The PDK used here is IHP SG13G2 with a modified .lib file: the timing, capacitance and power values were changed, while the .lef, .gds and wire RC files are unchanged. All results below are for the modified .lib, and differ from what the original PDK gives.

==> src/rtl/sb_lsu.sv <==
// sb_lsu: load/store unit bridging the pipeline's level-held memory request onto a req/gnt/rvalid bus.
// Optional watchdog abort enabled by defining SB_LSU_TIMEOUT_EN.

module sb_lsu_lane #(
  parameter int LANE = 0
) (
  input  logic [1:0]  byte_sel,
  input  logic [1:0]  addr_lo,
  input  logic [31:0] wdata,
  output logic        be,
  output logic [7:0]  wbyte
);
  localparam logic [1:0] L = LANE[1:0];

  always_comb begin
    be    = 1'b1;
    wbyte = wdata[8*LANE +: 8];
    case (byte_sel)
      2'b00: begin
        be    = (addr_lo == L);
        wbyte = wdata[7:0];
      end
      2'b01: begin
        be    = (addr_lo[1] == L[1]);
        wbyte = L[0] ? wdata[15:8] : wdata[7:0];
      end
      default: ;
    endcase
  end
endmodule

module sb_lsu #(
  parameter int ADDR_W         = 32,
  parameter int DATA_W         = 32,
  parameter int TIMEOUT_CYCLES = 255
) (
  input  logic              clk,
  input  logic              rst,
  input  logic              un_sign_i,
  input  logic [1:0]        byte_sel_i,
  input  logic              mem_re_i,
  input  logic              mem_we_i,
  input  logic [ADDR_W-1:0] addr_i,
  input  logic [DATA_W-1:0] wdata_i,
  output logic              hold_o,
  output logic [DATA_W-1:0] rdata_o,
  output logic              rdata_valid_o,
  output logic              misalign_o,
  output logic              bus_err_o,
  output logic              bus_req_o,
  output logic              bus_we_o,
  output logic [ADDR_W-1:0] bus_addr_o,
  output logic [3:0]        bus_be_o,
  output logic [DATA_W-1:0] bus_wdata_o,
  input  logic              bus_gnt_i,
  input  logic              bus_rvalid_i,
  input  logic [DATA_W-1:0] bus_rdata_i
);
  localparam int NUM_LANES = 4;

  typedef enum logic [1:0] {IDLE, REQ, WAIT_R, DONE} state_t;

  typedef struct packed {
    logic [ADDR_W-1:0]          addr;
    logic [1:0]                 sel;
    logic                       uns;
    logic                       we;
    logic [NUM_LANES-1:0]       be;
    logic [NUM_LANES-1:0][7:0]  wdata;
  } req_t;

  state_t state;
  req_t   rq;

  logic                      access, misaligned, start, timeout;
  logic [NUM_LANES-1:0]      be_d;
  logic [NUM_LANES-1:0][7:0] wdata_d;
  logic [7:0]                byte_v;
  logic [15:0]               half_v;
  logic [DATA_W-1:0]         ext_v;

  assign access     = mem_re_i | mem_we_i;
  assign misaligned = (byte_sel_i == 2'b01) ? addr_i[0]
                    : (byte_sel_i == 2'b00) ? 1'b0
                    : (addr_i[1:0] != 2'b00);
  assign start      = (state == IDLE) && access && !misaligned;

  for (genvar g = 0; g < NUM_LANES; g++) begin : g_lane
    sb_lsu_lane #(.LANE(g)) u_lane (
      .byte_sel (byte_sel_i),
      .addr_lo  (addr_i[1:0]),
      .wdata    (wdata_i),
      .be       (be_d[g]),
      .wbyte    (wdata_d[g])
    );
  end

  // Load lane pick uses the captured address, not the live pipeline one.
  always_comb begin
    byte_v = 8'(bus_rdata_i >> {rq.addr[1:0], 3'b000});
    half_v = rq.addr[1] ? bus_rdata_i[31:16] : bus_rdata_i[15:0];
    case (rq.sel)
      2'b00:   ext_v = {{24{~rq.uns & byte_v[7]}}, byte_v};
      2'b01:   ext_v = {{16{~rq.uns & half_v[15]}}, half_v};
      default: ext_v = bus_rdata_i;
    endcase
  end

`ifdef SB_LSU_TIMEOUT_EN
  localparam int TW_RAW = $clog2(TIMEOUT_CYCLES + 1);
  localparam int TW     = (TW_RAW < 8) ? 8 : ((TW_RAW > 16) ? 16 : TW_RAW);
  logic [TW-1:0] to_cnt;

  assign timeout = ((state == REQ) || (state == WAIT_R)) &&
                   (to_cnt == TW'(TIMEOUT_CYCLES - 1));

  always_ff @(posedge clk or posedge rst) begin
    if (rst)                                  to_cnt <= '0;
    else if ((state == REQ) || (state == WAIT_R)) to_cnt <= to_cnt + 1'b1;
    else                                      to_cnt <= '0;
  end
`else
  assign timeout = 1'b0;
`endif

  always_ff @(posedge clk or posedge rst) begin
    if (rst) begin
      state         <= IDLE;
      rq            <= '0;
      rdata_o       <= '0;
      rdata_valid_o <= 1'b0;
      misalign_o    <= 1'b0;
      bus_err_o     <= 1'b0;
    end else begin
      rdata_valid_o <= 1'b0;
      misalign_o    <= 1'b0;
      bus_err_o     <= 1'b0;
      case (state)
        IDLE: begin
          if (access && misaligned) misalign_o <= 1'b1;
          if (start) begin
            rq <= '{addr: addr_i, sel: byte_sel_i, uns: un_sign_i,
                    we: mem_we_i & ~mem_re_i, be: be_d, wdata: wdata_d};
            state <= REQ;
          end
        end
        REQ: begin
          if (timeout) begin
            rdata_o   <= '0;
            bus_err_o <= 1'b1;
            state     <= DONE;
          end else if (bus_gnt_i) begin
            state <= rq.we ? DONE : WAIT_R;
          end
        end
        WAIT_R: begin
          if (timeout) begin
            rdata_o   <= '0;
            bus_err_o <= 1'b1;
            state     <= DONE;
          end else if (bus_rvalid_i) begin
            rdata_o       <= ext_v;
            rdata_valid_o <= 1'b1;
            state         <= DONE;
          end
        end
        default: state <= IDLE;
      endcase
    end
  end

  assign hold_o      = start || (state == REQ) || (state == WAIT_R);
  assign bus_req_o   = (state == REQ);
  assign bus_we_o    = rq.we;
  assign bus_addr_o  = {rq.addr[ADDR_W-1:2], 2'b00};
  assign bus_be_o    = rq.be;
  assign bus_wdata_o = rq.wdata;
endmodule

==> config.mk <==
export PLATFORM = ihp-sg13g2
export DESIGN_NAME = sb_lsu
export DESIGN_NICKNAME = d
export VERILOG_FILES = /design/src/rtl/sb_lsu.sv
export SDC_FILE = /design/constraint.sdc
export NUM_CORES = 1
export LEC_CHECK = 0
export BUFFER_PORTS_ARGS = -buffer_cell sg13g2_buf_2
export CAP_MARGIN = 10
export CORE_MARGIN = 22
export CORE_UTILIZATION = 42
export CTS_BUF_LIST = sg13g2_buf_16
export DETAILED_ROUTE_END_ITERATION = 12
export GPL_ROUTABILITY_DRIVEN = 0
export LIB_FILES = /design/modified/sg13g2_stdcell_typ_1p20V_25C.lib
export PLACE_DENSITY = 0.75
export SYNTH_ARGS = -nofsm -noshare
export SYNTH_HDL_FRONTEND = slang
export SYNTH_SLANG_ARGS = --single-unit
==> constraint.sdc <==
create_clock -name clk -period 2.3 [get_ports clk]
set_clock_uncertainty 0.1 [all_clocks]
set_input_delay 0.46 -clock clk [delete_from_list [all_inputs] [get_ports clk]]
set_output_delay 0.46 -clock clk [all_outputs]
set_load 0.005 [all_outputs]
==> ihp-sg13g2_excerpts/config.mk <==
# Excerpt of ihp-sg13g2/config.mk
# A value set with ?= is a default, which the design's own settings replace.
export DONT_USE_CELLS += \
sg13g2_lgcp_1 \
sg13g2_sighold \
sg13g2_slgcp_1 \
sg13g2_dfrbp_2
export CORE_MARGIN ?= 17.5
export PLACE_DENSITY ?= 0.65
export MIN_ROUTING_LAYER    ?= Metal2
export MAX_ROUTING_LAYER    ?= Metal5
==> ihp-sg13g2_excerpts/tech.lef <==
# Excerpt of ihp-sg13g2/lef/sg13g2_tech.lef
LAYER Metal2
  TYPE ROUTING ;
  DIRECTION VERTICAL ;
  PITCH 0.48 ;
  WIDTH 0.20 ;
END Metal2
LAYER Metal3
  TYPE ROUTING ;
  DIRECTION HORIZONTAL ;
  PITCH 0.42 ;
  WIDTH 0.20 ;
END Metal3
LAYER Metal4
  TYPE ROUTING ;
  DIRECTION VERTICAL ;
  PITCH 0.48 ;
  WIDTH 0.20 ;
END Metal4
LAYER Metal5
  TYPE ROUTING ;
  DIRECTION HORIZONTAL ;
  PITCH 0.42 ;
  WIDTH 0.20 ;
END Metal5
# Excerpt of ihp-sg13g2/lef/sg13g2_stdcell.lef
SITE CoreSite
  CLASS CORE ;
  SIZE 0.48 BY 3.78 ;
END CoreSite
==> ihp-sg13g2_excerpts/setRC.tcl <==
# Excerpt of ihp-sg13g2/setRC.tcl
# kohm/um and pF/um, for estimates until the routed wires are extracted.
set_layer_rc -layer Metal2 -resistance 2.53519E-03 -capacitance 1.69121E-04
set_layer_rc -layer Metal3 -resistance 1.54329E-03 -capacitance 1.82832E-04
set_layer_rc -layer Metal4 -resistance 6.31424E-04 -capacitance 1.66454E-04
set_layer_rc -layer Metal5 -resistance 6.84051E-04 -capacitance 8.57431E-05
set_wire_rc -signal -resistance 2.07259E-03 -capacitance 1.73072E-04
set_wire_rc -clock -resistance 2.48603E-03 -capacitance 1.44812E-04
==> ihp-sg13g2_excerpts/modified/cells.lib <==
/* modified .lib: these are not the original PDK's values */
/* An excerpt, not the whole library; the values are the modified ones that the flow read. Cells:
   for some kinds of gate, the type with the most total area after synthesis (run 1). Some cells of
   the worst setup path after layout (run 1) are included. Some of that path's arcs have their delay
   table, with only the index points near the path's slews and loads. Of an arc's conditions, only
   those that set its delay on the path are kept. The other tables are samples, cut to their first
   index points. Everything else is left out. */
/* /design/modified/sg13g2_stdcell_typ_1p20V_25C.lib (modified) */
library (sg13g2_stdcell_typ_1p20V_25C) {
  delay_model : table_lookup;
  capacitive_load_unit (1,pf);
  leakage_power_unit : "1pW";
  time_unit : "1ns";
  voltage_unit : "1V";
  nom_voltage : 1.2;
  power_lut_template (POWER_7x7ds1) {
    variable_1 : input_transition_time;
    variable_2 : total_output_net_capacitance;
  }
  lu_table_template (TIMING_DELAY_7x7ds1) {
    variable_1 : input_net_transition;
    variable_2 : total_output_net_capacitance;
  }
  power_lut_template (passive_POWER_7x1ds1) {
    variable_1 : input_transition_time;
  }
  cell (sg13g2_a21o_1) {
    area : 12.7008;
    cell_leakage_power : 85.4798;
    pin (X) {
      direction : "output";
      function : "((A1*A2)+B1)";
      timing () {
        related_pin : "A1";
        timing_sense : positive_unate;
        timing_type : combinational;
        cell_rise (TIMING_DELAY_7x7ds1) {
          index_1 ("0.0186, 0.0966");
          index_2 ("0.001, 0.0234");
          values ( \
            "0.0581535, 0.109051", \
            "0.083983, 0.13497" \
          );
        }
      }
    }
    pin (A1) {
      direction : "input";
      capacitance : 0.00201101;
      rise_capacitance : 0.00200539;
      fall_capacitance : 0.00201664;
    }
    pin (A2) {
      direction : "input";
      capacitance : 0.00207743;
      rise_capacitance : 0.00211003;
      fall_capacitance : 0.00204483;
    }
    pin (B1) {
      direction : "input";
      capacitance : 0.00194741;
      rise_capacitance : 0.00199501;
      fall_capacitance : 0.00189981;
    }
  }
  cell (sg13g2_and2_1) {
    area : 9.072;
    cell_leakage_power : 116.969;
    pin (X) {
      direction : "output";
      function : "(A*B)";
      timing () {
        related_pin : "A";
        timing_sense : positive_unate;
        timing_type : combinational;
        cell_rise (TIMING_DELAY_7x7ds1) {
          index_1 ("0.0186, 0.0966");
          index_2 ("0.001, 0.0234, 0.039");
          values ( \
            "0.0424304, 0.0864525, 0.114422", \
            "0.0630318, 0.107677, 0.135598" \
          );
        }
      }
    }
    pin (A) {
      direction : "input";
      capacitance : 0.00233916;
      rise_capacitance : 0.00234082;
      fall_capacitance : 0.00233748;
    }
    pin (B) {
      direction : "input";
      capacitance : 0.00233323;
      rise_capacitance : 0.00238234;
      fall_capacitance : 0.00228412;
    }
  }
  cell (sg13g2_buf_1) {
    area : 7.2576;
    cell_leakage_power : 87.1504;
    pin (X) {
      direction : "output";
      function : "A";
      timing () {
        related_pin : "A";
        timing_sense : positive_unate;
        timing_type : combinational;
        cell_rise (TIMING_DELAY_7x7ds1) {
          index_1 ("0.0186, 0.0966, 0.174, 0.3294");
          index_2 ("0.039, 0.0648, 0.108");
          values ( \
            "0.108046, 0.156957, 0.238659", \
            "0.131155, 0.179989, 0.261816", \
            "0.145753, 0.19467, 0.276387", \
            "0.167406, 0.216102, 0.297724" \
          );
        }
      }
    }
    pin (A) {
      direction : "input";
      capacitance : 0.00201442;
      rise_capacitance : 0.00204053;
      fall_capacitance : 0.0019883;
    }
  }
  cell (sg13g2_buf_2) {
    area : 9.072;
    pin (X) {
      direction : "output";
      function : "A";
      timing () {
        related_pin : "A";
        timing_sense : positive_unate;
        timing_type : combinational;
        cell_fall (TIMING_DELAY_7x7ds1) {
          index_1 ("0.0186, 0.0966, 0.174");
          index_2 ("0.001, 0.0468");
          values ( \
            "0.0415124, 0.0833462", \
            "0.0661835, 0.108901", \
            "0.0824038, 0.126417" \
          );
        }
      }
    }
    pin (A) {
      direction : "input";
      capacitance : 0.00233114;
      rise_capacitance : 0.00237007;
      fall_capacitance : 0.00229221;
    }
  }
  cell (sg13g2_dfrbpq_1) {
    area : 48.9888;
    cell_leakage_power : 505.411;
    pin (Q) {
      direction : "output";
      function : "IQ";
      timing () {
        related_pin : "CLK";
        timing_sense : non_unate;
        timing_type : rising_edge;
        cell_rise (TIMING_DELAY_7x7ds1) {
          index_1 ("0.0186, 0.0966, 0.174");
          index_2 ("0.001, 0.0234");
          values ( \
            "0.0875347, 0.124071", \
            "0.108574, 0.145433", \
            "0.122949, 0.15974" \
          );
        }
      }
    }
    pin (CLK) {
      direction : "input";
      capacitance : 0.00227114;
      rise_capacitance : 0.00243487;
      fall_capacitance : 0.00208012;
      internal_power () {
        rise_power (passive_POWER_7x1ds1) {
          index_1 ("0.0186, 0.0966, 0.174");
          values ( \
            "0.0108259, 0.0104473, 0.0104732" \
          );
        }
      }
    }
    pin (D) {
      direction : "input";
      capacitance : 0.00116409;
      rise_capacitance : 0.00115581;
      fall_capacitance : 0.00117237;
    }
    pin (RESET_B) {
      direction : "input";
      capacitance : 0.00417106;
      rise_capacitance : 0.0041792;
      fall_capacitance : 0.00416427;
    }
    ff (IQ,IQN) {
      clear : "RESET_B'";
      clocked_on : "CLK";
      next_state : "D";
    }
  }
  cell (sg13g2_inv_1) {
    area : 5.4432;
    cell_leakage_power : 35.2818;
    pin (Y) {
      direction : "output";
      function : "!(A)";
      timing () {
        related_pin : "A";
        timing_sense : negative_unate;
        timing_type : combinational;
        cell_rise (TIMING_DELAY_7x7ds1) {
          index_1 ("0.0186, 0.0966, 0.174");
          index_2 ("0.001, 0.0234, 0.039");
          values ( \
            "0.0108993, 0.0449954, 0.0679126", \
            "0.0211117, 0.0675109, 0.0913413", \
            "0.0262134, 0.0853459, 0.111956" \
          );
        }
      }
    }
    pin (A) {
      direction : "input";
      capacitance : 0.00209324;
      rise_capacitance : 0.00213102;
      fall_capacitance : 0.00205547;
    }
  }
  cell (sg13g2_mux2_1) {
    area : 18.144;
    cell_leakage_power : 224.168;
    pin (X) {
      direction : "output";
      function : "(!S*A0)+(S*A1)";
      timing () {
        related_pin : "S";
        timing_sense : negative_unate;
        timing_type : combinational;
        when : "(A0 * !A1)";
        cell_fall (TIMING_DELAY_7x7ds1) {
          index_1 ("0.0966, 0.174");
          index_2 ("0.001, 0.0234, 0.039");
          values ( \
            "0.0997554, 0.138038, 0.159063", \
            "0.112094, 0.150309, 0.17142" \
          );
        }
      }
      internal_power () {
        related_pin : "S";
        rise_power (POWER_7x7ds1) {
          index_1 ("0.0186, 0.0966, 0.174");
          index_2 ("0.001, 0.0234");
          values ( \
            "0.00798756, 0.00832249", \
            "0.00790718, 0.00822512", \
            "0.00787972, 0.00813536" \
          );
        }
      }
    }
    pin (A0) {
      direction : "input";
      capacitance : 0.00294738;
      rise_capacitance : 0.00299239;
      fall_capacitance : 0.00290236;
    }
    pin (A1) {
      direction : "input";
      capacitance : 0.00305769;
      rise_capacitance : 0.00310251;
      fall_capacitance : 0.00301286;
    }
    pin (S) {
      direction : "input";
      capacitance : 0.00535333;
      rise_capacitance : 0.00540239;
      fall_capacitance : 0.00530427;
    }
  }
  cell (sg13g2_nand2_1) {
    area : 7.2576;
    cell_leakage_power : 41.4353;
    pin (Y) {
      direction : "output";
      function : "!(A*B)";
    }
    pin (A) {
      direction : "input";
      capacitance : 0.00305909;
      rise_capacitance : 0.0031033;
      fall_capacitance : 0.00301487;
    }
    pin (B) {
      direction : "input";
      capacitance : 0.00315681;
      rise_capacitance : 0.00328179;
      fall_capacitance : 0.00303181;
    }
  }
  cell (sg13g2_nand4_1) {
    area : 10.8864;
    pin (Y) {
      direction : "output";
      function : "!(A*B*C*D)";
      timing () {
        related_pin : "B";
        timing_sense : negative_unate;
        timing_type : combinational;
        cell_rise (TIMING_DELAY_7x7ds1) {
          index_1 ("0.0186, 0.0966");
          index_2 ("0.001, 0.0234");
          values ( \
            "0.0181212, 0.0549009", \
            "0.0347345, 0.0801398" \
          );
        }
      }
    }
    pin (A) {
      direction : "input";
      capacitance : 0.00304329;
      rise_capacitance : 0.00307662;
      fall_capacitance : 0.00300995;
    }
    pin (B) {
      direction : "input";
      capacitance : 0.00319096;
      rise_capacitance : 0.0032934;
      fall_capacitance : 0.00308851;
    }
    pin (C) {
      direction : "input";
      capacitance : 0.00321081;
      rise_capacitance : 0.00332673;
      fall_capacitance : 0.0030949;
    }
    pin (D) {
      direction : "input";
      capacitance : 0.0031793;
      rise_capacitance : 0.00330855;
      fall_capacitance : 0.00305007;
    }
  }
  cell (sg13g2_nor2b_1) {
    area : 9.072;
    cell_leakage_power : 130.258;
    pin (Y) {
      direction : "output";
      function : "!(A+!B_N)";
      timing () {
        related_pin : "A";
        timing_sense : negative_unate;
        timing_type : combinational;
        cell_rise (TIMING_DELAY_7x7ds1) {
          index_1 ("0.0186, 0.0966, 0.174");
          index_2 ("0.001, 0.0234, 0.039");
          values ( \
            "0.0226061, 0.107576, 0.165284", \
            "0.0372826, 0.13015, 0.187932", \
            "0.0451944, 0.151553, 0.210246" \
          );
        }
      }
    }
    pin (A) {
      direction : "input";
      capacitance : 0.00309889;
      rise_capacitance : 0.00317722;
      fall_capacitance : 0.00302055;
    }
    pin (B_N) {
      direction : "input";
      capacitance : 0.00240189;
      rise_capacitance : 0.0024339;
      fall_capacitance : 0.00236988;
    }
  }
  cell (sg13g2_o21ai_1) {
    area : 9.072;
    cell_leakage_power : 97.5128;
    pin (Y) {
      direction : "output";
      function : "!((A1+A2)*B1)";
      timing () {
        related_pin : "A1";
        timing_sense : negative_unate;
        timing_type : combinational;
        cell_rise (TIMING_DELAY_7x7ds1) {
          index_1 ("0.0186, 0.0966");
          index_2 ("0.001, 0.0234, 0.039");
          values ( \
            "0.0421101, 0.140885, 0.20852", \
            "0.0600694, 0.1613, 0.229113" \
          );
        }
      }
      internal_power () {
        related_pin : "B1";
        rise_power (POWER_7x7ds1) {
          index_1 ("0.0186, 0.0966");
          index_2 ("0.001, 0.0234");
          values ( \
            "0.00214041, 0.00278949", \
            "0.00194658, 0.00249118" \
          );
        }
      }
    }
    pin (A1) {
      direction : "input";
      capacitance : 0.00296696;
      rise_capacitance : 0.00304848;
      fall_capacitance : 0.00288545;
    }
    pin (A2) {
      direction : "input";
      capacitance : 0.00293973;
      rise_capacitance : 0.00310424;
      fall_capacitance : 0.00277522;
    }
    pin (B1) {
      direction : "input";
      capacitance : 0.00282447;
      rise_capacitance : 0.00290367;
      fall_capacitance : 0.00274528;
    }
  }
  cell (sg13g2_or2_1) {
    area : 9.072;
    cell_leakage_power : 79.2775;
    pin (X) {
      direction : "output";
      function : "(A+B)";
      timing () {
        related_pin : "A";
        timing_sense : positive_unate;
        timing_type : combinational;
        cell_fall (TIMING_DELAY_7x7ds1) {
          index_1 ("0.0186, 0.0966");
          index_2 ("0.001, 0.0234");
          values ( \
            "0.055637, 0.0944256", \
            "0.0732528, 0.112535" \
          );
        }
      }
    }
    pin (A) {
      direction : "input";
      capacitance : 0.00212313;
      rise_capacitance : 0.002115;
      fall_capacitance : 0.00213124;
    }
    pin (B) {
      direction : "input";
      capacitance : 0.00197552;
      rise_capacitance : 0.00202011;
      fall_capacitance : 0.00193093;
    }
  }
  cell (sg13g2_tielo) {
    area : 7.2576;
    cell_leakage_power : 40.4936;
    pin (L_LO) {
      direction : "output";
      function : "0";
    }
  }
}
# results with the modified .lib
---- Word-level counts from Yosys, hierarchy flattened ----
Cells that the tools add are included.
word-level totals
  register bits ........................... 108
  bits of input ports ..................... 105
  memory bits (read-only) ................. 0
  memories ................................ 0
  RAM bits ................................ 0
  output and inout port bits .............. 106
  word-level logic and storage cells ...... 66
  bits in latches ......................... 0
operators by class
  multipliers ............................. 0
  muxes and demuxes ....................... 20
  add/subtract/negate cells ............... 0
  shift operators ......................... 1
  order comparisons ....................... 0
  bitwise logic cells ..................... 7
  eq/ne operators ......................... 10
  reduce and logical (&&, ||, !) cells .... 15
  divide/modulo/power cells ............... 0
operators by type and width
  operator            number
  $pmux 32 s2         1
  $shr 32x5->8        1
  $mux 16             1
  $mux 8              2
  $pmux 8 s2          1
  $eq 2x1->1 const B  4
  $logic_not 2->1     4
  $pmux 1 s2          4
  $mux 1              7
  $eq 2x2->1 const B  3
  $mux 2              3
  $pmux 2 s3          1
  $ne 2x2->1 const B  2
  $reduce_and 2->1    2
  $and 1x1->1         3
  $logic_and 1x1->1   3
  $not 1->1           3
  $reduce_and 3->1    1
  $logic_or 1x1->1    2
  $ne 2x1->1 const B  1
  $reduce_bool 2->1   1
  $reduce_or 2->1     1
  $logic_not 1->1     1
  $or 1x1->1          1

---- Logic depth before layout (Yosys ltp) ----
Gate-level depths: netlist (run 1).
  depth in word-level cells ............... 7
  gate-level depth with buffers ........... 7
  depth with buffers taken out ............ 4

---- By module ----
Synthesis (run 1) repeated with hierarchy kept, for this count alone.
second synthesis, totals
  cell total of the unflattened synthesis .. 531
  area, all modules ....................... 10357.9 um^2
modules (own cells, without submodules)
  module                           area an instance (um^2)  cells an instance  instances
  sb_lsu                           9523.3                   477                1
  sb_lsu_lane at g_lane[3].u_lane  362.9                    20                 1
  sb_lsu_lane at g_lane[2].u_lane  212.3                    11                 1
  sb_lsu_lane at g_lane[1].u_lane  177.8                    12                 1
  sb_lsu_lane at g_lane[0].u_lane  81.6                     11                 1

---- Worst setup path before layout (run 1) ----
Ideal clock, no wire load.
  path type ............................... input-to-output
  from .................................... input addr_i[0]
  to ...................................... output hold_o
  required time ........................... 1.740 ns
  stages on the path ...................... 7
  arrival ................................. 0.834 ns
  setup slack ............................. 0.906 ns
  cell sequence ........................... buf_4 o21ai_1 nand4_1 buf_4 buf_8 buf_4 o21ai_1
on the way
  word-level cells in the longest chain between the ends .. 7
RTL lines
  what                                RTL line  RTL
  from (decl)                         43        input logic [ADDR_W-1:0] addr_i,
  $reduce_bool 2->1                   85        : (addr_i[1:0] != 2'b00);
  $mux 1                              84        : (byte_sel_i == 2'b00) ? 1'b0
  $mux 1 (*)                          83        assign misaligned = (byte_sel_i == 2'b01) ? addr_i[0]
  $logic_not 1->1 (*)                 86        assign start = (state == IDLE) && access && !misaligned;
  $logic_and 1x1->1 (*)               86
  $logic_or 1x1->1 (*) (2 in series)  172       assign hold_o = start || (state == REQ) || (state == WAIT_R);
  to (decl)                           45        output logic hold_o,
Mark *: on every way between the ends. The rest lies on a longest branch, timed or not.

---- Final worst setup path (run 1) ----
  from .................................... input mem_we_i
  to ...................................... register rq, in the netlist bus_wdata_o[13]
on the way
  word-level cells in the longest chain between the ends .. 4
RTL lines
  what                               RTL line  RTL
  from (decl)                        42        input logic mem_we_i,
  $or 1x1->1                         82        assign access = mem_re_i | mem_we_i;
  $logic_and 1x1->1 (2 in series)    86
  $reduce_and 2->1 (no source line)  n/a
  to (signal assigned)               142       rq <= '{addr: addr_i, sel: byte_sel_i, uns: un_sign_i,
  to (decl)                          73        req_t rq;
No other way between the ends.
A chain may end at the register's enable or synchronous reset.

---- Cells and area after synthesis (run 1), for the excerpt's cell types ----
instances and area
  library cell                   number  total area (um^2)
  dfrbpq_1                       108     5290.8
  mux2_1                         77      1397.1
  o21ai_1                        70      635.0
  buf_1                          83      602.4
  a21o_1                         26      330.2
  nand2_1                        32      232.2
  nor2b_1                        20      181.4
  and2_1                         14      127.0
  buf_2                          13      117.9
  or2_1                          5       45.4
  nand4_1                        4       43.5
  inv_1                          7       38.1
  tielo                          1       7.3
  types not in the excerpt (14)  87      994.2
  total                          547     10042.6

---- Worst setup path after layout (run 1), arc by arc ----
Extracted parasitics: loads include the wires, and delays are computed at the effective capacitance, not at the whole load.
launch
  path type ............................... input-to-reg
  input arrival ........................... 0.4600 ns
arc by arc
  library cell  timing arc  edges         input wire delay (ns)  slew at the input (ns)  output load (pF)  arc delay (ns)
  buf_2         A -> X      fall -> fall  0.0000                 0.0001                  0.0110            0.0447
  or2_1         A -> X      fall -> fall  0.0001                 0.0194                  0.0190            0.0868
  nand4_1       B -> Y      fall -> rise  0.0002                 0.0450                  0.0106            0.0407
  buf_1         A -> X      rise -> rise  0.0001                 0.0396                  0.0412            0.1174
  buf_1         A -> X      rise -> rise  0.0002                 0.1176                  0.0400            0.1366
  buf_1         A -> X      rise -> rise  0.0001                 0.1145                  0.0558            0.1655
  buf_1         A -> X      rise -> rise  0.0013                 0.1574                  0.0561            0.1747
  mux2_1        S -> X      rise -> fall  0.0006                 0.1585                  0.0033            0.1135
at the end point
  arrival ................................. 1.3428 ns
  required time ........................... 2.2642 ns
  setup slack ............................. 0.9214 ns

# results with the modified .lib
==> results of run 1 <==
[worst reg2reg max path, delay by kind of cell, from the launching register on]
family / cells / stage delay, ns
buffers and inverters: 4 / 0.61
DFF: 1 / 0.14
muxes: 1 / 0.11
and+or+nand+nor: 2 / 0.10
[kinds of logic (layout without fill, tap and decap cells)]
kind of cell	Yosys count	in the layout
DFF	108	108
AOI/OAI and AO/OA	136	136
and+or+nand+nor	107	107
muxes	77	77
other	1	3
buffers and inverters	118	297
[metrics by stage]
step	util [%]	total power [W]
6_report	52.5	0.00747
5_1_grt	52.5	0.00788
4_1_cts	52.5	0.00755
3_5_place_dp	49.0	0.00619
3_3_place_gp	49.0	0.00611
2_1_floorplan	-	0.00538
[cell usage in the layout (no fill, tap or decap)]
master,instances
sg13g2_buf_2,207
sg13g2_dfrbpq_1,108
sg13g2_mux2_1,77
sg13g2_o21ai_1,70
sg13g2_buf_1,61
sg13g2_nand2_1,32
sg13g2_a21o_1,26
sg13g2_a21oi_1,21
sg13g2_nor2b_1,20
sg13g2_buf_16,17
sg13g2_a221oi_1,16
sg13g2_and2_1,14
sg13g2_nor2_1,13
sg13g2_inv_1,11
sg13g2_and3_1,6
sg13g2_or2_1,5
sg13g2_nand3_1,5
sg13g2_nand4_1,4
sg13g2_a22oi_1,3
sg13g2_tielo,3
sg13g2_nor2_2,2
sg13g2_nand2b_1,2
sg13g2_nor4_1,2
sg13g2_nand3b_1,1
sg13g2_inv_2,1
sg13g2_nand2_2,1
[final timing paths]
kind                       slack [ns]                          end  depth (start not counted)                   startpoint
max                              0.92  bus_wdata_o[13]$_DFFE_PP0P_                          8                     mem_we_i
min                              0.05  bus_wdata_o[19]$_DFFE_PP0P_                          2  bus_wdata_o[19]$_DFFE_PP0P_
max reg2reg                      1.19  bus_wdata_o[13]$_DFFE_PP0P_                          7         state[1]$_DFFE_PP0P_
min reg2reg                      0.05  bus_wdata_o[19]$_DFFE_PP0P_                          2  bus_wdata_o[19]$_DFFE_PP0P_
max in group asynchronous        1.25       rdata_o[8]$_DFFE_PP0P_                          5                          rst
min in group asynchronous        0.50   bus_addr_o[25]$_DFFE_PP0P_                          3                          rst
[metal layers]
layer / wire [um] / part of all wire, %
Metal5: 0 / 0
Metal4: 322 / 1.4
Metal2: 12100 / 52
Metal3: 10900 / 47
[power groups by stage]
stage,sequential (W),clock [W],combinational [W]
after CTS,0.00412,0.00136,0.00208
final,0.00410,0.00133,0.00205
after detailed placement,0.00411,0,0.00208
after floorplan,0.00394,0,0.00143
after global routing,0.00419,0.00142,0.00228
after global placement,0.00410,0,0.00202
[layout make-up]
cell class              instances  area share [%]
tie cells                       3           0.178
flip-flops and latches        108            43.3
inverters                       8           0.371
multi-input cells             320            30.7
clock inverters                 4           0.178
repair buffers                268            19.0
clock buffers                  17            6.31
[state kept, by name, indices dropped and copies added, names as in the netlist]
name and flops:
bus_addr_o 30, state 2, bus_we_o 1, bus_be_o 4, rq 5, bus_wdata_o 32, misalign_o 1, rdata_o 32
rdata_valid_o 1
==> impl_metrics.ini, run 1 <==
[status]
status = finished, violations left
failed_checks = max-fanout violations

[synthesis]
largest_family_of_logic_cells_by_synthesized_area = compound AO/OA/AOI/OAI gates
yosys.cell_types.count = 27
netlist_area_mm2 = 0.0100
synth_xor_area_share_pct = 0
synth_area_per_cell_um2 = 18.4
fraction_of_the_mapped_netlist_area_in_compound_gates_pct = 14.1
yosys.area.top_type = sg13g2_dfrbpq_1
post-synth-top-count-cell = sg13g2_dfrbpq_1
postSynth.topFlopCell = sg13g2_dfrbpq_1
gate_count_of_the_mapped_netlist = 547
simple_logic_cell_fraction_of_the_synthesized_area_pct = 9.27
synth.mux.area_fraction_pct = 13.9
synth_common_cells = 108 x sg13g2_dfrbpq_1, 83 x sg13g2_buf_1, 77 x sg13g2_mux2_1
synth_seq_cells = 108
register_area_share_after_synthesis_pct = 52.7
synth.area.top_cells = sg13g2_dfrbpq_1 53%, sg13g2_mux2_1 14%, sg13g2_o21ai_1 6.3%
synthesis.yosys.warnings = 1
synthDominantCellAreaShare_pct = 52.7

[power_and_ir_drop]
power.share.sequential_pct = 54.8
max-vdd-ir-drop_uv = 6630
p_sw_w = 0.00179
share_clk_of_total_power_pct = 17.8
power.share.switching_pct = 24.0
power_density_mw_per_mm2 = 611
intPower_w = 0.00568
power.static_leakage_nw = 574
pwr-share-comb_pct = 27.4

[cells_and_area]
layout.nets = 831
seq_area_mm2 = 0.00529
area_growth_synth_to_finish_pct = 21.7
final_layout_size_suffix_gt1_share_pct = 31.3
final_instance_count_without_filler_cells = 728
insertedDiodeCount = 0
multi_input_area_mm2 = 0.00375
post_route_cell_area_mm2 = 0.0122
layout.filler_cells = 1290

[place]
detailed_place_hpwl_mm = 19.5
place_area_mm2 = 0.0114
place_worst_setup_slack_ns = 0.776
placed_cells_incl_taps = 707
portBuffers = 207

[clock_tree]
cts_resized = 0
clock_tree_from_tritoncts = done
cts_hold_buf = 0
htree_num_levels = 4
cts-buffers-inserted = 17
clockRootBuffer = sg13g2_buf_16
cts_setup_buffers = 0
numClockSinks = 108
worst_skew_pair.late_latency_ns = 0.13
clk_pin_slew_ns = 0.02
cts.path.max_buffers = 2

[setup_path]
critical_path.n_buffers_inverters = 5
critical_path.startpoint_type = input port
worstPathRequired_ns = 2.26
path_common_cell = sg13g2_buf_1
timing.setup.critical_path_class = input port to register
crit_arrival_ns = 1.34
critical-path-max-stage-delay_ns = 0.17
critical_path.cell_chain = buf_2 -> or2_1 -> nand4_1 -> buf_1 -> buf_1 -> buf_1 -> buf_1 -> mux2_1
critical_path_peak_fanout = 8
worst_path_max_delay_cell = sg13g2_buf_1
worst_path_dominant_cell_family = buffers and inverters
critical_path.endpoint_type = register

[floorplanning]
tap_cells = 0
fp-row-count = 40
chipWidth_um = 199
start_util_pct = 43.1
die_area_mm2 = 0.0395
core_area_mm2 = 0.0233
fp.dieH_um = 199
top_level_ports = 211

[sta]
setup_tns_ns = 0
whs_ns = 0.0512
fanout_violations = 1
setup_repair_after_global_routing_missed_its_margin = false
max_slew_margin_pct = 90.1
report.final.slew_viol_count = 0
tightestPinTransition_ns = 0.248
fin_ws_ns = 0.921
period_needed_ns = 1.38
fmax_mhz = 725
final_min_period_over_clock_period_pct = 59.9
setup_viol_count_final = 0
final_hold_violations = 0

[route]
number_of_antenna_violating_nets_in_the_routed_design = 0
drt_wl_total_mm = 23.3
avgRoutedWirePerCell_um = 32.0
vias_per_instance = 5.97
via_count = 4347
remaining_drc_errors = 0
drt_iter0_markers = 203
drt_first_pass_iters = 4

[global_route]
use_metal4_pct = 0
globalRoutemetal2Util_pct = 19.3
globalRouteOverflowTotal = 0
grt_pass1_vias = 4784
grt-busiest-layer = Metal2
wire_length_of_the_first_global_routing_pass_mm = 35.1
number_of_antenna_violations_at_the_first_check_in_global_routing = 0
grt.total_usage_pct = 7.86
maximum_number_of_pins_on_one_net_before_global_route_repair = 17
metal3_usage_pct = 12.9

[min_path]
worst_hold_path_type = register to register

[run]
max_capacitance_violation_total = 0
Power figures use the tool's default switching activity.
==> run 2, diff against run 1 <==
Clock period 2.3 ns to 1.3 ns, I/O delays scaled along.
# results with the modified .lib
==> impl_metrics.ini, run 2 (synthesis results as in run 1) <==
[setup_path]
critical_path.startpoint_type = input port
critical-path-max-stage-delay_ns = 0.09
worst_path_max_delay_cell = sg13g2_nand4_1
timing.setup.critical_path_class = input port to output pin
worstPathRequired_ns = 0.94
critical_path_peak_fanout = 5
critical_path.reg2reg.startpoint = rq[39]$_DFFE_PP0P_
r2r_cells = 7
crit_arrival_ns = 0.57
critical_path.endpoint_type = output pin
critical_path.cell_chain = buf_2 -> o21ai_1 -> nand4_1 -> o21ai_1 -> buf_2
reg2reg_setup_slack_ns = 0.40
regToRegEndpoint = rdata_o[0]$_DFFE_PP0P_
startpoint = addr_i[1]

[floorplanning]
chipWidth_um = 199
fp-row-count = 40
fp.dieH_um = 199
start_util_pct = 43.1
die_area_mm2 = 0.0395
core_area_mm2 = 0.0233
tap_cells = 0
top_level_ports = 211

[global_route]
maximum_number_of_pins_on_one_net_before_global_route_repair = 17
grt.total_usage_pct = 7.87
wire_length_of_the_first_global_routing_pass_mm = 34.7
number_of_antenna_violations_at_the_first_check_in_global_routing = 0
globalRouteOverflowTotal = 0
grt_pass1_vias = 4833

[route]
vias_per_instance = 6.04
drt_first_pass_iters = 4
avgRoutedWirePerCell_um = 31.8
via_count = 4440
remaining_drc_errors = 0
drt_iter0_markers = 231
drt_wl_total_mm = 23.4
number_of_antenna_violating_nets_in_the_routed_design = 0

[power_and_ir_drop]
pwr-share-comb_pct = 27.5
power.static_leakage_nw = 575
max-vdd-ir-drop_uv = 10700
power_density_mw_per_mm2 = 1080
power.share.sequential_pct = 54.6
share_clk_of_total_power_pct = 17.8
power.share.switching_pct = 24.0
p_sw_w = 0.00318
intPower_w = 0.0101

[clock_tree]
cts.path.max_buffers = 2
numClockSinks = 108
clk_pin_slew_ns = 0.02
htree_num_levels = 4
worst_skew_pair.late_latency_ns = 0.13
clockRootBuffer = sg13g2_buf_16
cts_setup_buffers = 0
cts_resized = 0
cts_hold_buf = 0
clock_tree_from_tritoncts = done
cts-buffers-inserted = 17

[min_path]
worst_hold_path.num_cells = 2
worst_hold_path_type = register to register
min_to = rdata_o[5]$_DFFE_PP0P_
hp-start = rdata_o[5]$_DFFE_PP0P_

[status]
status = finished, violations left
failed_checks = max-fanout violations

[place]
place_worst_setup_slack_ns = 0.242
detailed_place_hpwl_mm = 19.6
portBuffers = 207

[cells_and_area]
insertedDiodeCount = 0
final_common_cell = sg13g2_buf_2
layout.nets = 838
final_layout_size_suffix_gt1_share_pct = 31.4
area_growth_synth_to_finish_pct = 22.2
mostFrequentLayoutCells = 210 x sg13g2_buf_2, 108 x sg13g2_dfrbpq_1, 77 x sg13g2_mux2_1

[sta]
fanout_violations = 1
report.final.slew_viol_count = 0
setup_tns_ns = 0
tightestPinTransition_ns = 0.270
fin_ws_ns = 0.372
setup_viol_count_final = 0
final_min_period_over_clock_period_pct = 71.4
max_slew_margin_pct = 89.2
setup_repair_after_global_routing_missed_its_margin = false
fmax_mhz = 1080
final_hold_violations = 0
period_needed_ns = 0.928

[run]
max_capacitance_violation_total = 0
## run 2: cell count changes in the layout (fill, tap and decap cells not counted)
cell,previous run,this run
sg13g2_buf_1,61,65
sg13g2_buf_2,207,210
## run 2: how the worst max path moves through the flow
stage	to	slack, ns	cells past startpoint
6_report	hold_o	0.37	5
5_1_grt	rdata_o[0]$_DFFE_PP0P_	0.31	7
4_1_cts	hold_o	0.38	5
3_5_place_dp	bus_addr_o[5]$_DFFE_PP0P_	0.24	7
3_3_place_gp	bus_addr_o[11]$_DFFE_PP0P_	0.28	7
2_1_floorplan	bus_addr_o[10]$_DFFE_PP0P_	0.07	1
## run 2: area by class of cell
type | count | area (um2)
Clock inverter | 4 | 21.8
Multi-Input combinational cell | 320 | 3750
Fill cell | 1268 | 11000
Timing Repair Buffer | 275 | 2380
Tie cell | 3 | 21.8
Clock buffer | 17 | 771
Inverter | 8 | 45.4
Sequential cell | 108 | 5290
## run 2: metal layers
layer	global-route usage, %	vias up	wire [um]
Metal1	-	2288	-
Metal2	18.9	2040	11900
Metal3	13.1	112	10900
Metal4	0.136	0	603
Metal5	0	-	0
## run 2: critical path, delay by kind of cell
| kind | cells | cell delay (ns) |
|---|---|---|
| and+or+nand+nor | 1 | 0.09 |
| buffers and inverters | 2 | 0.11 |
| AOI/OAI and AO/OA | 2 | 0.11 |
## run 2: per-stage QoR
stage          std cells  power, W  util (%)  hold WS [ns]  instance area [um2]
2_1_floorplan        549   0.00951         -        0.0413                10100
3_3_place_gp         714    0.0108      49.3        0.0478                11500
3_5_place_dp         714    0.0110      49.3        0.0494                11500
4_1_cts              735    0.0134      52.7        0.0520                12300
5_1_grt              735    0.0140      52.7        0.0586                12300
6_report             735    0.0132      52.7        0.0512                12300
## run 2: power groups by stage
stage / registers (W) / clock network (W) / logic (W)
after global routing: 0.00738 / 0.00252 / 0.00406
after detailed placement: 0.00725 / 0 / 0.00371
after CTS: 0.00726 / 0.00241 / 0.00370
final: 0.00724 / 0.00236 / 0.00365
after global placement: 0.00724 / 0 / 0.00359
after floorplan: 0.00698 / 0 / 0.00253
==> run 3, diff against run 2 <==
Clock period 1.3 ns to 0.9 ns, I/O delays scaled along.
# results with the modified .lib
==> impl_metrics.ini, run 3 (synthesis results as in run 1) <==
[status]
status = finished, violations left
failed_checks = max-fanout violations

[sta]
setup_tns_ns = 0
setup_repair_after_global_routing_missed_its_margin = false
fmax_mhz = 1190
period_needed_ns = 0.843
max_slew_margin_pct = 92.4
final_hold_violations = 0
setup_viol_count_final = 0
final_min_period_over_clock_period_pct = 93.7
report.final.slew_viol_count = 0
tightestPinTransition_ns = 0.189
fanout_violations = 1

[route]
drt_iter0_markers = 219
avgRoutedWirePerCell_um = 31.4
via_count = 4422
remaining_drc_errors = 0
vias_per_instance = 5.94
number_of_antenna_violating_nets_in_the_routed_design = 0
drt_first_pass_iters = 4
drt_wl_total_mm = 23.4

[setup_path]
crit_arrival_ns = 0.56
critical_path.startpoint_type = input port
critical_path.reg2reg.startpoint = rq[41]$_DFFE_PP0P_
regToRegEndpoint = rdata_o[9]$_DFFE_PP0P_
r2r_cells = 6
reg2reg_setup_slack_ns = 0.13
critical-path-max-stage-delay_ns = 0.11
timing.setup.critical_path_class = input port to output pin
critical_path_peak_fanout = 5
critical_path.n_buffers_inverters = 3
critical_path.cell_chain = buf_2 -> o21ai_1 -> nand4_1 -> buf_1 -> o21ai_1 -> buf_2
critical_path.endpoint_type = output pin
worst_path_max_delay_cell = sg13g2_nand4_1
cp.depth = 6
worst_path_dominant_cell_family = buffers and inverters
worstPathRequired_ns = 0.62

[global_route]
globalRouteOverflowTotal = 0
maximum_number_of_pins_on_one_net_before_global_route_repair = 17
number_of_antenna_violations_at_the_first_check_in_global_routing = 0
wire_length_of_the_first_global_routing_pass_mm = 35.2
grt_pass1_vias = 4824
grt.total_usage_pct = 7.95

[min_path]
worst_hold_path_type = register to register
hp-start = rdata_o[1]$_DFFE_PP0P_
worst_hold_path.num_cells = 2
min_to = rdata_o[1]$_DFFE_PP0P_

[cells_and_area]
final_common_cell = sg13g2_buf_2
final_layout_size_suffix_gt1_share_pct = 33.8
seq_area_mm2 = 0.00529
multi_input_area_mm2 = 0.00375
layout.filler_cells = 1247
layout.nets = 848
area_growth_synth_to_finish_pct = 24.5
finalCoreUtilization_pct = 53.7
mostFrequentLayoutCells = 219 x sg13g2_buf_2, 108 x sg13g2_dfrbpq_1, 77 x sg13g2_mux2_1
insertedDiodeCount = 0

[place]
detailed_place_hpwl_mm = 19.7
portBuffers = 207

[clock_tree]
numClockSinks = 108
cts-buffers-inserted = 17
worst_skew_pair.late_latency_ns = 0.13
htree_num_levels = 4
cts_setup_buffers = 0
cts.path.max_buffers = 2
cts_hold_buf = 0
clk_pin_slew_ns = 0.02
clock_tree_from_tritoncts = done
clockRootBuffer = sg13g2_buf_16
cts_resized = 0

[floorplanning]
tap_cells = 0
fp.dieH_um = 199
fp-row-count = 40
start_util_pct = 43.1
core_area_mm2 = 0.0233
die_area_mm2 = 0.0395
top_level_ports = 211
chipWidth_um = 199

[power_and_ir_drop]
max-vdd-ir-drop_uv = 14500
power_density_mw_per_mm2 = 1550
power.static_leakage_nw = 570

[run]
max_capacitance_violation_total = 0
==> run 3: cell types whose count changed in the layout (fill, tap and decap cells not counted), sizes merged <==
cell,change
buf,+10
==> run 3: per-stage QoR <==
step	setup slack [ns]	cells	instance area [um2]	total power [W]	hold slack (ns)
2_1_floorplan	0.0661	549	10100	0.0137	0.0413
3_3_place_gp	0.0414	724	11700	0.0158	0.0493
3_5_place_dp	0.0364	724	11700	0.0160	0.0495
4_1_cts	0.0574	745	12500	0.0195	0.0385
5_1_grt	0.0114	745	12500	0.0204	0.00780
6_report	0.0566	745	12500	0.0193	0.0515
==> run 3: worst max-delay path by stage <==
stage	start	end	slack, ns
floorplan	addr_i[0]	hold_o	0.07
global placement	addr_i[1]	bus_wdata_o[25]$_DFFE_PP0P_	0.04
detailed placement	addr_i[1]	bus_wdata_o[12]$_DFFE_PP0P_	0.04
CTS	addr_i[1]	hold_o	0.06
global route	state[1]$_DFFE_PP0P_	hold_o	0.01
finish	addr_i[1]	hold_o	0.06
==> run 3: per-layer routing <==
metal   vias up  global-route usage, %  routed length [um]
Metal4        0                      0                 444
Metal2     2030                   19.2               12000
Metal5        -                      0                   0
Metal3       85                   13.2               11000
Metal1     2307                      -                   -
==> run 3: layout make-up <==
class                      count  area share (%)
clock buffer                  17            6.17
clock inverter                 4           0.174
inverter                       8           0.377
timing repair buffer         285            20.8
tie                            3           0.174
multi-input combinational    320            30.0
sequential                   108            42.3
==> run 3: tightest hold or removal path, delay by kind of cell (launching register included) <==
family | cells | cell delay [ns]
compound gates | 1 | 0.02
flops | 1 | 0.09
simple gates | 1 | 0.02
==> run 3: where the power goes <==
part | internal (W) | total, W | switching (W)
logic | 0.00295 | 0.00545 | 0.00251
clock network | 0.00220 | 0.00340 | 0.00120
registers | 0.00953 | 0.0105 | 0.000930
